`src/rtl/otter_decode_pkg.sv`:
```
// Shared decode encodings for the OTTER ID stage: opcodes, immediate-format
// selects (also consumed by the immediate extender), result/ALU-op selects
// and the bubble instruction.
package otter_decode_pkg;

  // Base opcodes, InstrD[6:0]
  localparam logic [6:0] OPC_LUI    = 7'b0110111;
  localparam logic [6:0] OPC_AUIPC  = 7'b0010111;
  localparam logic [6:0] OPC_JAL    = 7'b1101111;
  localparam logic [6:0] OPC_JALR   = 7'b1100111;
  localparam logic [6:0] OPC_BRANCH = 7'b1100011;
  localparam logic [6:0] OPC_LOAD   = 7'b0000011;
  localparam logic [6:0] OPC_STORE  = 7'b0100011;
  localparam logic [6:0] OPC_OPIMM  = 7'b0010011;
  localparam logic [6:0] OPC_OP     = 7'b0110011;
  localparam logic [6:0] OPC_SYSTEM = 7'b1110011;

  // Immediate-format select
  localparam logic [2:0] IMM_NONE = 3'd0;
  localparam logic [2:0] IMM_I    = 3'd1;
  localparam logic [2:0] IMM_S    = 3'd2;
  localparam logic [2:0] IMM_B    = 3'd3;
  localparam logic [2:0] IMM_U    = 3'd4;
  localparam logic [2:0] IMM_J    = 3'd5;

  // Writeback result select
  localparam logic [1:0] RES_ALU = 2'd0;
  localparam logic [1:0] RES_MEM = 2'd1;
  localparam logic [1:0] RES_PC4 = 2'd2;

  // ALU operation class
  localparam logic [1:0] ALUOP_ADD   = 2'd0;
  localparam logic [1:0] ALUOP_BR    = 2'd1;
  localparam logic [1:0] ALUOP_FUNCT = 2'd2;

  // addi x0, x0, 0
  localparam logic [31:0] NOP_INSTR_WORD = 32'h0000_0013;

endpackage

```
`src/rtl/main_decoder.sv`:
```
// Main instruction decoder: opcode + slot-valid to datapath controls.
// Purely combinational. Optional macro: ILLEGAL_INSTR_DET_EN adds illegal
// instruction detection (funct7 input, illegal output).
module main_decoder
  import otter_decode_pkg::*;
(
  input  logic [6:0] opcode,
  input  logic       valid,
`ifdef ILLEGAL_INSTR_DET_EN
  input  logic [6:0] funct7,
  output logic       illegal,
`endif
  output logic [2:0] imm_src,
  output logic       reg_write,
  output logic       mem_write,
  output logic [1:0] result_src,
  output logic       alu_src,
  output logic [1:0] alu_op,
  output logic       branch,
  output logic       jump,
  output logic       jalr
);

`ifdef ILLEGAL_INSTR_DET_EN
  logic known;
`endif

  // Opcode table, then gating of side-effecting controls for bubbles
  always_comb begin
    imm_src    = IMM_NONE;
    reg_write  = 1'b0;
    mem_write  = 1'b0;
    result_src = RES_ALU;
    alu_src    = 1'b0;
    alu_op     = ALUOP_ADD;
    branch     = 1'b0;
    jump       = 1'b0;
    jalr       = 1'b0;
`ifdef ILLEGAL_INSTR_DET_EN
    known      = 1'b1;
    illegal    = 1'b0;
`endif

    case (opcode)
      OPC_LUI: begin
        imm_src   = IMM_U;
        reg_write = 1'b1;
        alu_src   = 1'b1;
      end
      OPC_AUIPC: begin
        imm_src   = IMM_U;
        reg_write = 1'b1;
      end
      OPC_JAL: begin
        imm_src    = IMM_J;
        reg_write  = 1'b1;
        jump       = 1'b1;
        result_src = RES_PC4;
      end
      OPC_JALR: begin
        imm_src    = IMM_I;
        reg_write  = 1'b1;
        jump       = 1'b1;
        jalr       = 1'b1;
        alu_src    = 1'b1;
        result_src = RES_PC4;
      end
      OPC_BRANCH: begin
        imm_src = IMM_B;
        branch  = 1'b1;
        alu_op  = ALUOP_BR;
      end
      OPC_LOAD: begin
        imm_src    = IMM_I;
        reg_write  = 1'b1;
        alu_src    = 1'b1;
        result_src = RES_MEM;
      end
      OPC_STORE: begin
        imm_src   = IMM_S;
        mem_write = 1'b1;
        alu_src   = 1'b1;
      end
      OPC_OPIMM: begin
        imm_src   = IMM_I;
        reg_write = 1'b1;
        alu_src   = 1'b1;
        alu_op    = ALUOP_FUNCT;
      end
      OPC_OP: begin
        reg_write = 1'b1;
        alu_op    = ALUOP_FUNCT;
      end
      OPC_SYSTEM: begin
        imm_src = IMM_I;
      end
      default: begin
`ifdef ILLEGAL_INSTR_DET_EN
        known = 1'b0;
`endif
      end
    endcase

`ifdef ILLEGAL_INSTR_DET_EN
    // Listed opcodes all end in 2'b11, so !known also covers InstrD[1:0]!=2'b11
    illegal = valid && (!known ||
              ((opcode == OPC_OP) && (funct7 != 7'b0000000) && (funct7 != 7'b0100000)));
    if (illegal) begin
      result_src = RES_ALU;
      alu_src    = 1'b0;
      alu_op     = ALUOP_ADD;
    end
    if (!valid || illegal) begin
`else
    if (!valid) begin
`endif
      imm_src   = IMM_NONE;
      reg_write = 1'b0;
      mem_write = 1'b0;
      branch    = 1'b0;
      jump      = 1'b0;
      jalr      = 1'b0;
    end
  end

endmodule

```
`src/rtl/if_id_decode.sv`:
```
// IF/ID pipeline register plus field slicing and main decode for the OTTER
// core. Priority per edge: RST, FlushD, StallD, load.
// Optional macro: ILLEGAL_INSTR_DET_EN adds IllegalD and sticky IllegalSeen.
module if_id_decode
  import otter_decode_pkg::*;
#(
  parameter int unsigned XLEN      = 32,
  parameter logic [31:0] NOP_INSTR = NOP_INSTR_WORD
) (
  input  logic            CLK,
  input  logic            RST,
  input  logic [31:0]     InstrF,
  input  logic [XLEN-1:0] PCF,
  input  logic [XLEN-1:0] PCPlus4F,
  input  logic            StallD,
  input  logic            FlushD,
  output logic [31:0]     InstrD,
  output logic [XLEN-1:0] PCD,
  output logic [XLEN-1:0] PCPlus4D,
  output logic            ValidD,
  output logic [4:0]      Rs1D,
  output logic [4:0]      Rs2D,
  output logic [4:0]      RdD,
  output logic [2:0]      Funct3D,
  output logic            Funct7b5D,
  output logic [24:0]     ImmD,
  output logic [2:0]      ImmSrcD,
  output logic            RegWriteD,
  output logic            MemWriteD,
  output logic [1:0]      ResultSrcD,
  output logic            ALUSrcD,
  output logic [1:0]      ALUOpD,
  output logic            BranchD,
  output logic            JumpD,
`ifdef ILLEGAL_INSTR_DET_EN
  output logic            IllegalD,
  output logic            IllegalSeen,
`endif
  output logic            JalrD
);

  logic [31:0]     instr_q;
  logic [XLEN-1:0] pc_q;
  logic [XLEN-1:0] pc_plus4_q;
  logic            valid_q;

  // IF/ID register: flush inserts a bubble but still tracks the F-stage PC
  always_ff @(posedge CLK) begin
    if (RST) begin
      instr_q    <= NOP_INSTR;
      pc_q       <= '0;
      pc_plus4_q <= '0;
      valid_q    <= 1'b0;
    end else if (FlushD) begin
      instr_q    <= NOP_INSTR;
      pc_q       <= PCF;
      pc_plus4_q <= PCPlus4F;
      valid_q    <= 1'b0;
    end else if (!StallD) begin
      instr_q    <= InstrF;
      pc_q       <= PCF;
      pc_plus4_q <= PCPlus4F;
      valid_q    <= 1'b1;
    end
  end

  assign InstrD    = instr_q;
  assign PCD       = pc_q;
  assign PCPlus4D  = pc_plus4_q;
  assign ValidD    = valid_q;

  // Raw fields are never gated; downstream qualifies them with the controls
  assign Rs1D      = instr_q[19:15];
  assign Rs2D      = instr_q[24:20];
  assign RdD       = instr_q[11:7];
  assign Funct3D   = instr_q[14:12];
  assign Funct7b5D = instr_q[30];
  assign ImmD      = instr_q[31:7];

  main_decoder u_main_decoder (
    .opcode     (instr_q[6:0]),
    .valid      (valid_q),
`ifdef ILLEGAL_INSTR_DET_EN
    .funct7     (instr_q[31:25]),
    .illegal    (IllegalD),
`endif
    .imm_src    (ImmSrcD),
    .reg_write  (RegWriteD),
    .mem_write  (MemWriteD),
    .result_src (ResultSrcD),
    .alu_src    (ALUSrcD),
    .alu_op     (ALUOpD),
    .branch     (BranchD),
    .jump       (JumpD),
    .jalr       (JalrD)
  );

`ifdef ILLEGAL_INSTR_DET_EN
  logic illegal_seen_q;

  // Sticky flag; a stalled illegal slot is not counted until it advances
  always_ff @(posedge CLK) begin
    if (RST) begin
      illegal_seen_q <= 1'b0;
    end else if (IllegalD && !StallD) begin
      illegal_seen_q <= 1'b1;
    end
  end

  assign IllegalSeen = illegal_seen_q;
`endif

endmodule

```
`config.mk`:
```
export PLATFORM = ihp-sg13g2
export DESIGN_NAME = if_id_decode
export DESIGN_NICKNAME = d
export VERILOG_FILES = /design/src/rtl/otter_decode_pkg.sv /design/src/rtl/main_decoder.sv /design/src/rtl/if_id_decode.sv
export SDC_FILE = /design/constraint.sdc
export NUM_CORES = 1
export LEC_CHECK = 0
export BUFFER_PORTS_ARGS = -buffer_cell sg13g2_buf_2
export CAP_MARGIN = 30
export CORE_MARGIN = 20
export CORE_UTILIZATION = 45
export CTS_BUF_LIST = sg13g2_buf_4 sg13g2_buf_8 sg13g2_buf_16
export DETAILED_ROUTE_END_ITERATION = 10
export HOLD_SLACK_MARGIN = 0.06
export PLACE_DENSITY = 0.85
export SYNTH_ARGS = -nofsm -noshare
export SYNTH_HDL_FRONTEND = slang
export SYNTH_SLANG_ARGS = --single-unit
```
`constraint.sdc`:
```
create_clock -name CLK -period 1.68 [get_ports CLK]
set_input_delay 0.504 -clock CLK [delete_from_list [all_inputs] [get_ports CLK]]
set_output_delay 0.504 -clock CLK [all_outputs]
set_load 0.005 [all_outputs]
```
==> run_results.csv, run 1 <==
group,metric,value,unit
run_status,status,"finished with violations",
run_status,violations,"max-fanout violations",
global_route,grt_pass1_wl,31100,um
drt,drc,0,
sta,slew_headroom,0.901,
setup_path,max_stage_delay,200,ps
drt,drt_iter0_drc,151,
setup_path,path_max_fanout,5,
layout,fin_nets,947,
clock_tree,cts_tree,"done",
setup_path,cp_top_family,"simple AND/OR/NAND/NOR gates",
setup_path,cp_slowest_cell,"dfrbpq_1",
placed_design,place_area,11400,um^2
clock_tree,cts_sinks,97,
power_and_ir_drop,p_leak,510,nW
sta,finalCritPeriodShare,0.968,
clock_tree,cts_hold_buf,0,
floorplan,rows,36,
layout,final_cells,860,
setup_path,crit_buf_inv,3,
clock_tree,clkSlewWorstSetupHoldPaths,30,ps
floorplan,start_util,0.466,
setup_path,crit_chain,"and2_2 -> buf_1 -> nand3_1 -> buf_4 -> nor3_1 -> buf_2",
drt,wl_metal3,10900,um
sta,timing.final.crit_period,1630,ps
sta,final_max_slew_viol_count,0,
worst_hold_path,hold_class,"reg2reg",
layout,final_util,0.646,
floorplan,pin_count,254,
yosys,ys_types,29,
drt,wl_per_cell,24.6,um
yosys,syn_area,8890,um^2
yosys,synthCells,501,
power_and_ir_drop,seqPwrFrac,0.555,
placed_design,io_buffers,253,
drt,highest_layer,"Metal4",
layout,n_antenna_cell,0,
yosys,syn_area_per_cell,17.7,um^2
floorplan,core,19100,um^2
run,cap_violations,0,
drt,via_per_inst,4.66,
placed_design,gp_congestion,0.637,
global_route,grt_antenna_before_repair,0,
sta,fmax,615,MHz
sta,finalHoldViolCount,0,
layout,final_cell_mix,"264 x buf_2, 100 x nand2_1, 97 x tiehi",
yosys,seq_area_frac_synth,0.535,
layout,layout_commonest_cell,"buf_2",
layout,finalInstanceArea,12300,um^2
placed_design,dp_hpwl,17800,um
floorplan,tap_cells,0,
power_and_ir_drop,pwr_density_cell,483,nW/um^2
floorplan,die_h,181,um
sta,fin_worst_skew,0,ps
yosys,ys_ff_latch,97,
clock_tree,cts_buffer_depth,2,
setup_path,startpoint_type,"flip-flop",
sta,setup_viol_count_final,0,
floorplan,dieWidth,181,um
layout,area_growth,38.5,%
clock_tree,cts_made_buffers,17,
power_and_ir_drop,p_int,4.93,mW
power_and_ir_drop,p_total,5.94,mW
drt,dr.pass1.iters,4,
floorplan,dieArea,32600,um^2
layout,layout-drive-gt1-share,0.476,
drt,routed_wl,21200,um
clock_tree,htree_levels,4,
yosys,synth_ff_type,"dfrbpq_1",
sta,drv_fanout,1,
global_route,grtUsageTotal,0.0862,
global_route,grt_max_degree,17,
clock_tree,clockRootBuffer,"buf_8",
setup_path,crit_arrival,1120,ps
drt,wl_metal4,90,um
power_and_ir_drop,switchingPower,1.02,mW
power_and_ir_drop,ir_drop,0.0113,V
global_route,grt_pass1_vias,4310,
drt,vias,4008,
setup_path,worstPathRequired,1180,ps
power_and_ir_drop,p_sw_frac,0.171,
clock_tree,insertion_delay,290,ps
sta,tightest_slew,247,ps
power_and_ir_drop,pwr-share-clk,0.365,
drt,ant_nets,0,
setup_path,crit_path_end_kind,"primary output",
yosys,yosysWarnings,1,
drt,wirelength_metal2,10200,um
placed_design,dp_cells,824,
setup_path,crit_type,"reg2out",
global_route,overflow,0,
power_and_ir_drop,combPwrFrac,0.080,
final timing paths:
kind                            startpoint        end  slack (ps)  depth (start not counted)
worst max register to register   InstrD[5]  InstrD[5]        1040                          3
worst max-delay path             InstrD[1]      JalrD          50                          6
worst min-delay path               PCD[27]    PCD[27]         290                          2
worst min register to register     PCD[27]    PCD[27]         290                          2
metrics by stage:
| stage | hold slack [ps] | TNS [ps] | setup WS [ps] |
|---|---|---|---|
| after global routing | 303 | -13.5 | -7.72 |
| after global placement | 279 | 0 | 270 |
| after detailed placement | 285 | 0 | 238 |
| after CTS | 295 | 0 | 2.96 |
| final | 291 | 0 | 53.7 |
| after floorplan | 281 | 0 | 513 |
cell families after synthesis:
logic type,after synthesis,synth area share
and+or+nand+nor,218,0.216
DFF,97,0.535
muxes,3,0.00612
AOI/OAI and AO/OA,100,0.139
xor gates and xnor gates,2,0.00327
other,1,0.000817
buffers and inverters,80,0.100
layout make-up:
type                       instances  area (um^2)
clock inverter                    15         81.6
fill                             966         6760
timing repair buffer             309         2770
sequential                        97         4750
tie                               97          704
multi-input combinational        323         3240
clock buffer                      17          749
inverter                           2         10.9
synthesized netlist by cell type (2+ instances only):
library cell,number,share of area
buf_8,4,0.011
nand2b_1,32,0.033
buf_1,59,0.048
mux2_1,3,0.0061
inv_1,2,0.0012
nor2b_1,5,0.0051
or2_1,4,0.0041
buf_16,6,0.031
nand2_1,100,0.082
a21oi_1,37,0.038
nand2_2,60,0.073
a21oi_2,60,0.098
nand3_1,4,0.0041
dfrbpq_1,97,0.53
nor3_1,2,0.0020
buf_2,8,0.0082
and2_1,3,0.0031
o21ai_1,2,0.0020
nor2_1,3,0.0024
power by group through the flow:
stage	Clock (mW)	Sequential [mW]	Combinational, mW
after floorplan	0	3.32	0.262
after global placement	0	3.32	0.465
after detailed placement	0	3.33	0.473
after CTS	2.21	3.30	0.475
after global routing	2.29	3.31	0.525
final	2.17	3.30	0.476
repair_timing:
action | in CTS | in global routing
resized for setup | 0 | 6
endpoints found under the setup margin | 0 | 7
setup buffers | 0 | 4
metal layers:
| metal | vias up | GRT usage |
|---|---|---|
| Metal1 | 2260 | - |
| Metal2 | 1721 | 0.190 |
| Metal3 | 27 | 0.158 |
| Metal4 | 0 | 0 |
| Metal5 | - | 0 |
registers in the layout, indices dropped and copies added, names as in the netlist:
name and cells:
InstrD 32, PCD 32, PCPlus4D 32, ValidD 1
worst reg2reg max path: cells and delay by family (launching register included):
kind            cells  stage delay, ps
flops               1             220
compound gates      1              80
simple gates        1              70
buf+inv             1             130
(Power assumes the default switching activity.)
==> inputs of run 2 (changes only) <==
Settings changed: MAX_ROUTING_LAYER set to Metal4.
==> run 2 against run 1 <==
Effect of this change: power barely moved; core utilization about the same; routed wire length is essentially flat; the run still ends with max-fanout violations unresolved; global-route usage up 3.3 points; die area stayed put; count of clock-buffer cells in the layout unchanged; clock skew stayed put; critical path depth shrank 1; final area barely moved; sequential share of layout area barely moved; critical endpoint unchanged; first-iteration DRC count shrank 2.0%; maximum frequency decreased by 0.14%.
==> run_results.csv, run 2 (synthesis gave the netlist of run 1 again) <==
group,metric,value,unit
run_status,status,"finished with violations",
run_status,violations,"max-fanout violations",
sta,finalHoldViolCount,0,
sta,fin_worst_skew,0,ps
layout,n_antenna_cell,0,
power_and_ir_drop,p_sw_frac,0.170,
sta,setup_viol_count_final,0,
clock_tree,clkSlewWorstSetupHoldPaths,30,ps
layout,final_cell_mix,"263 x buf_2, 100 x nand2_1, 97 x dfrbpq_1, 97 x tiehi",
layout,layout_commonest_cell,"buf_2",
floorplan,pin_count,254,
worst_hold_path,worstHoldPathCells,2,
global_route,grt_pass1_wl,31200,um
global_route,grt_antenna_before_repair,0,
power_and_ir_drop,combPwrFrac,0.080,
sta,rsz0062_at_grt,"yes",
placed_design,dp_hpwl,17800,um
setup_path,cp_slowest_cell,"dfrbpq_1",
drt,drc,0,
layout,num-fill-cells,968,
drt,routed_wl,21200,um
sta,hold_ws,291,ps
power_and_ir_drop,pwr-share-clk,0.364,
setup_path,ff2ff_path_depth,3,
worst_hold_path,hold_class,"reg2reg",
floorplan,start_util,0.466,
drt,dr.pass1.iters,4,
drt,ant_nets,0,
setup_path,crit_arrival,1120,ps
global_route,grt_max_degree,17,
clock_tree,cts_sinks,97,
sta,worst_slack,51.5,ps
setup_path,path_max_fanout,8,
setup_path,worstPathRequired,1180,ps
worst_hold_path,hold_start,"PCD[27]",
setup_path,crit_chain,"nor2b_1 -> nand3_1 -> buf_4 -> nor3_1 -> buf_2",
drt,via_per_inst,4.67,
sta,finalCritPeriodShare,0.969,
sta,slew_headroom,0.903,
floorplan,dieWidth,181,um
floorplan,die_h,181,um
global_route,grt_pass1_vias,4329,
drt,wl_metal4,148,um
power_and_ir_drop,p_int,4.93,mW
layout,area_growth,38.4,%
setup_path,crit_path_end_kind,"primary output",
placed_design,io_buffers,253,
drt,vias,4002,
drt,wirelength_metal2,10200,um
setup_path,cp_top_family,"simple AND/OR/NAND/NOR gates",
setup_path,worstReg2RegStart,"InstrD[5]",
drt,wl_per_cell,24.7,um
global_route,overflow,0,
worst_hold_path,min_to,"PCD[27]",
setup_path,r2r_slack,1040,ps
power_and_ir_drop,seqPwrFrac,0.555,
placed_design,pre_cts_slack,238,ps
run,cap_violations,0,
setup_path,max_stage_delay,270,ps
global_route,grtUsageTotal,0.120,
clock_tree,insertion_delay,290,ps
drt,drt_iter0_drc,148,
setup_path,crit_type,"reg2out",
clock_tree,cts_buffer_depth,2,
clock_tree,cts_tree,"done",
power_and_ir_drop,ir_drop,0.0113,V
clock_tree,cts_made_buffers,17,
power_and_ir_drop,pwr_density_cell,483,nW/um^2
setup_path,crit_buf_inv,2,
sta,drv_fanout,1,
clock_tree,clockRootBuffer,"buf_8",
drt,wl_metal3,10800,um
placed_design,gp_congestion,0.803,
setup_path,startpoint_type,"flip-flop",
sta,timing.final.crit_period,1630,ps
floorplan,core,19100,um^2
sta,fmax,614,MHz
sta,fin_tns_setup,0,ps
floorplan,rows,36,
layout,layout-drive-gt1-share,0.476,
power_and_ir_drop,p_leak,511,nW
clock_tree,htree_levels,4,
sta,final_max_slew_viol_count,0,
sta,tightest_slew,244,ps
setup_path,r2r-end,"InstrD[5]",
floorplan,tap_cells,0,
layout,fin_nets,944,
floorplan,dieArea,32600,um^2
power_and_ir_drop,switchingPower,1.01,mW
[run 2: cell types whose count changed in the layout (fill, tap and decap cells not counted), sizes merged]
cell	delta
buf	-3
[run 2: final cells by class]
class / instances / area, um^2 / area share
flip-flops and latches: 97 / 4750 / 0.386
multi-input cells: 323 / 3240 / 0.264
repair buffers: 306 / 2760 / 0.224
clock buffers: 17 / 749 / 0.0609
tie cells: 97 / 704 / 0.0572
clock inverters: 15 / 81.6 / 0.00664
inverters: 2 / 10.9 / 0.000885
[run 2: stage by stage]
stage,utilization,instances,cell area [um^2],total power [mW]
final,0.645,857,12300,5.94
after global routing,0.645,857,12300,6.12
after CTS,0.643,856,12300,5.98
after detailed placement,0.599,824,11400,3.80
after global placement,0.599,824,11400,3.79
after floorplan,-,597,9580,3.58
[run 2: tightest hold or removal path: stages, from the launching register on]
cell,delay (ps)
dfrbpq_1,180
nand2_2,30
a21oi_2,40
[run 2: worst max path at each step]
stage	startpoint	endpoint	slack, ps	cells after the start
after floorplan	InstrD[6]	ImmSrcD[2]	510	4
after global placement	StallD	InstrD[22]	270	7
after detailed placement	StallD	PCD[6]	240	6
after CTS	InstrD[1]	MemWriteD	3	5
after global routing	InstrD[1]	MemWriteD	-6	5
final	InstrD[2]	JalrD	50	5
[run 2: per-layer routing]
metal / up-vias / GRT usage / part of all wire
Metal1: 2256 / - / -
Metal3: 29 / 0.156 / 0.51
Metal4: 0 / 0 / 0.0070
Metal2: 1717 / 0.191 / 0.48
Metal5: - / - / 0
[run 2: timing repair]
action | in CTS | in global routing
hold buffers | 0 | 0
gates resized for setup | 0 | 6
setup endpoints to repair | 0 | 6
setup buffers | 0 | 1
[run 2: power groups by stage]
stage                     combinational, mW  clock (mW)  sequential, mW
final                                 0.477        2.16            3.30
after global routing                  0.526        2.29            3.31
after CTS                             0.475        2.21            3.30
after detailed placement              0.473           0            3.33
after global placement                0.465           0            3.32
after floorplan                       0.262           0            3.32
==> inputs of run 3 (changes only) <==
Settings changed: CORE_ASPECT_RATIO set to 1.4.
==> run 3 against run 2 <==
Effect of this change: maximum frequency grew 2.4%; core utilization shrank 0.48 points; final cell count grew 0.35%; clock power is essentially flat; critical path type unchanged; the run still ends with max-fanout violations unresolved; global-route usage grew 0.12 points.
==> run_results.csv, run 3 (synthesis gave the netlist of run 1 again) <==
group,metric,value,unit
setup_path,worstPathRequired,1180,ps
sta,rsz0062_at_grt,"no",
clock_tree,clkSlewWorstSetupHoldPaths,30,ps
worst_hold_path,hold_class,"reg2reg",
sta,worst_slack,89.7,ps
sta,finalHoldViolCount,0,
placed_design,dp_hpwl,17800,um
sta,slew_headroom,0.882,
layout,area_growth,38.8,%
run,cap_violations,0,
global_route,grt_pass1_vias,4256,
layout,layout_commonest_cell,"buf_2",
layout,n_antenna_cell,0,
power_and_ir_drop,ir_drop,0.00677,V
global_route,grt_antenna_before_repair,0,
drt,via_per_inst,4.70,
sta,setup_viol_count_final,0,
clock_tree,cts_tree,"done",
global_route,grt_max_degree,17,
drt,drt_iter0_drc,137,
floorplan,tap_cells,0,
floorplan,core,19300,um^2
floorplan,dieWidth,159,um
placed_design,io_buffers,253,
sta,hold_ws,291,ps
sta,timing.final.crit_period,1590,ps
global_route,grt_pass1_wl,31500,um
placed_design,gp_congestion,0.818,
sta,tightest_slew,296,ps
setup_path,ff2ff_path_depth,2,
clock_tree,cts_hold_buf,0,
clock_tree,clockRootBuffer,"buf_8",
setup_path,path_max_fanout,8,
drt,drc,0,
drt,dr.pass1.iters,5,
layout,layout-drive-gt1-share,0.479,
layout,final_cell_mix,"265 x buf_2, 100 x nand2_1, 97 x tiehi",
run_status,status,"finished with violations",
global_route,overflow,0,
floorplan,start_util,0.461,
layout,num-fill-cells,999,
sta,fmax,629,MHz
sta,drv_fanout,1,
floorplan,dieArea,32800,um^2
setup_path,crit_arrival,1090,ps
setup_path,crit_type,"reg2out",
power_and_ir_drop,p_leak,518,nW
clock_tree,cts_sinks,97,
drt,ant_nets,0,
drt,routed_wl,21000,um
setup_path,crit_path_end_kind,"primary output",
setup_path,startpoint_type,"flip-flop",
sta,finalCritPeriodShare,0.947,
sta,fin_tns_setup,0,ps
clock_tree,cts_buffer_depth,2,
drt,wl_per_cell,24.4,um
sta,fin_worst_skew,0,ps
sta,final_max_slew_viol_count,0,
layout,final_util,0.640,
layout,fin_nets,947,
power_and_ir_drop,p_total,5.92,mW
power_and_ir_drop,pwr_density_cell,480,nW/um^2
worst_hold_path,worstHoldPathCells,2,
drt,vias,4045,
floorplan,die_h,206,um
clock_tree,insertion_delay,290,ps
clock_tree,htree_levels,4,
placed_design,pre_cts_slack,232,ps
floorplan,pin_count,254,
floorplan,rows,43,
global_route,grtUsageTotal,0.121,
run_status,violations,"max-fanout violations",
clock_tree,cts_made_buffers,17,
==> run 3: cell types whose count changed in the layout (fill, tap and decap cells not counted), sizes merged <==
cell  before  now
buf      323  326
==> run 3: where the power goes <==
group,switching [mW],internal (mW),total [mW]
sequential,0.0531,3.24,3.30
clock,0.692,1.45,2.14
combinational,0.248,0.234,0.482
==> run 3: stage by stage <==
step / instances / cell area [um^2]
floorplan: 597 / 9580
global placement: 825 / 11500
detailed placement: 825 / 11500
CTS: 857 / 12300
global route: 860 / 12300
finish: 860 / 12300
==> run 3: cell type report <==
| class | instances | area, um^2 | share of cell area |
|---|---|---|---|
| inverter | 2 | 10.9 | 0.000882 |
| sequential | 97 | 4750 | 0.385 |
| clock inverter | 15 | 81.6 | 0.00662 |
| clock buffer | 17 | 749 | 0.0607 |
| timing repair buffer | 309 | 2790 | 0.226 |
| multi-input combinational | 323 | 3240 | 0.263 |
| tie | 97 | 704 | 0.0571 |
==> run 3: timing repair <==
action                                  4_1_cts  5_1_grt
resized for setup                             0        4
setup buffers                                 0        3
endpoints found under the setup margin        0        6
==> run 3: worst paths after layout <==
path | from | end | slack, ps
setup reg to reg | InstrD[4] | InstrD[4] | 1070
hold reg to reg | PCPlus4D[2] | PCPlus4D[2] | 290
setup / recovery | InstrD[6] | ImmSrcD[0] | 90
hold / removal | PCPlus4D[2] | PCPlus4D[2] | 290
==> run 3: worst max-delay path: stages, from the launching register on <==
cell and delay, ps:
dfrbpq_1 200, buf_1 180, xnor2_1 130, nand3_1 90
a21oi_1 90, buf_2 100
==> run 3: per-layer routing <==
metal   routed length, um  vias up  global-route usage
Metal2              10800     1736               0.211
Metal4                153        0                   0
Metal1                  -     2259                   -
Metal5                  0        -                   -
Metal3               9990       50               0.143
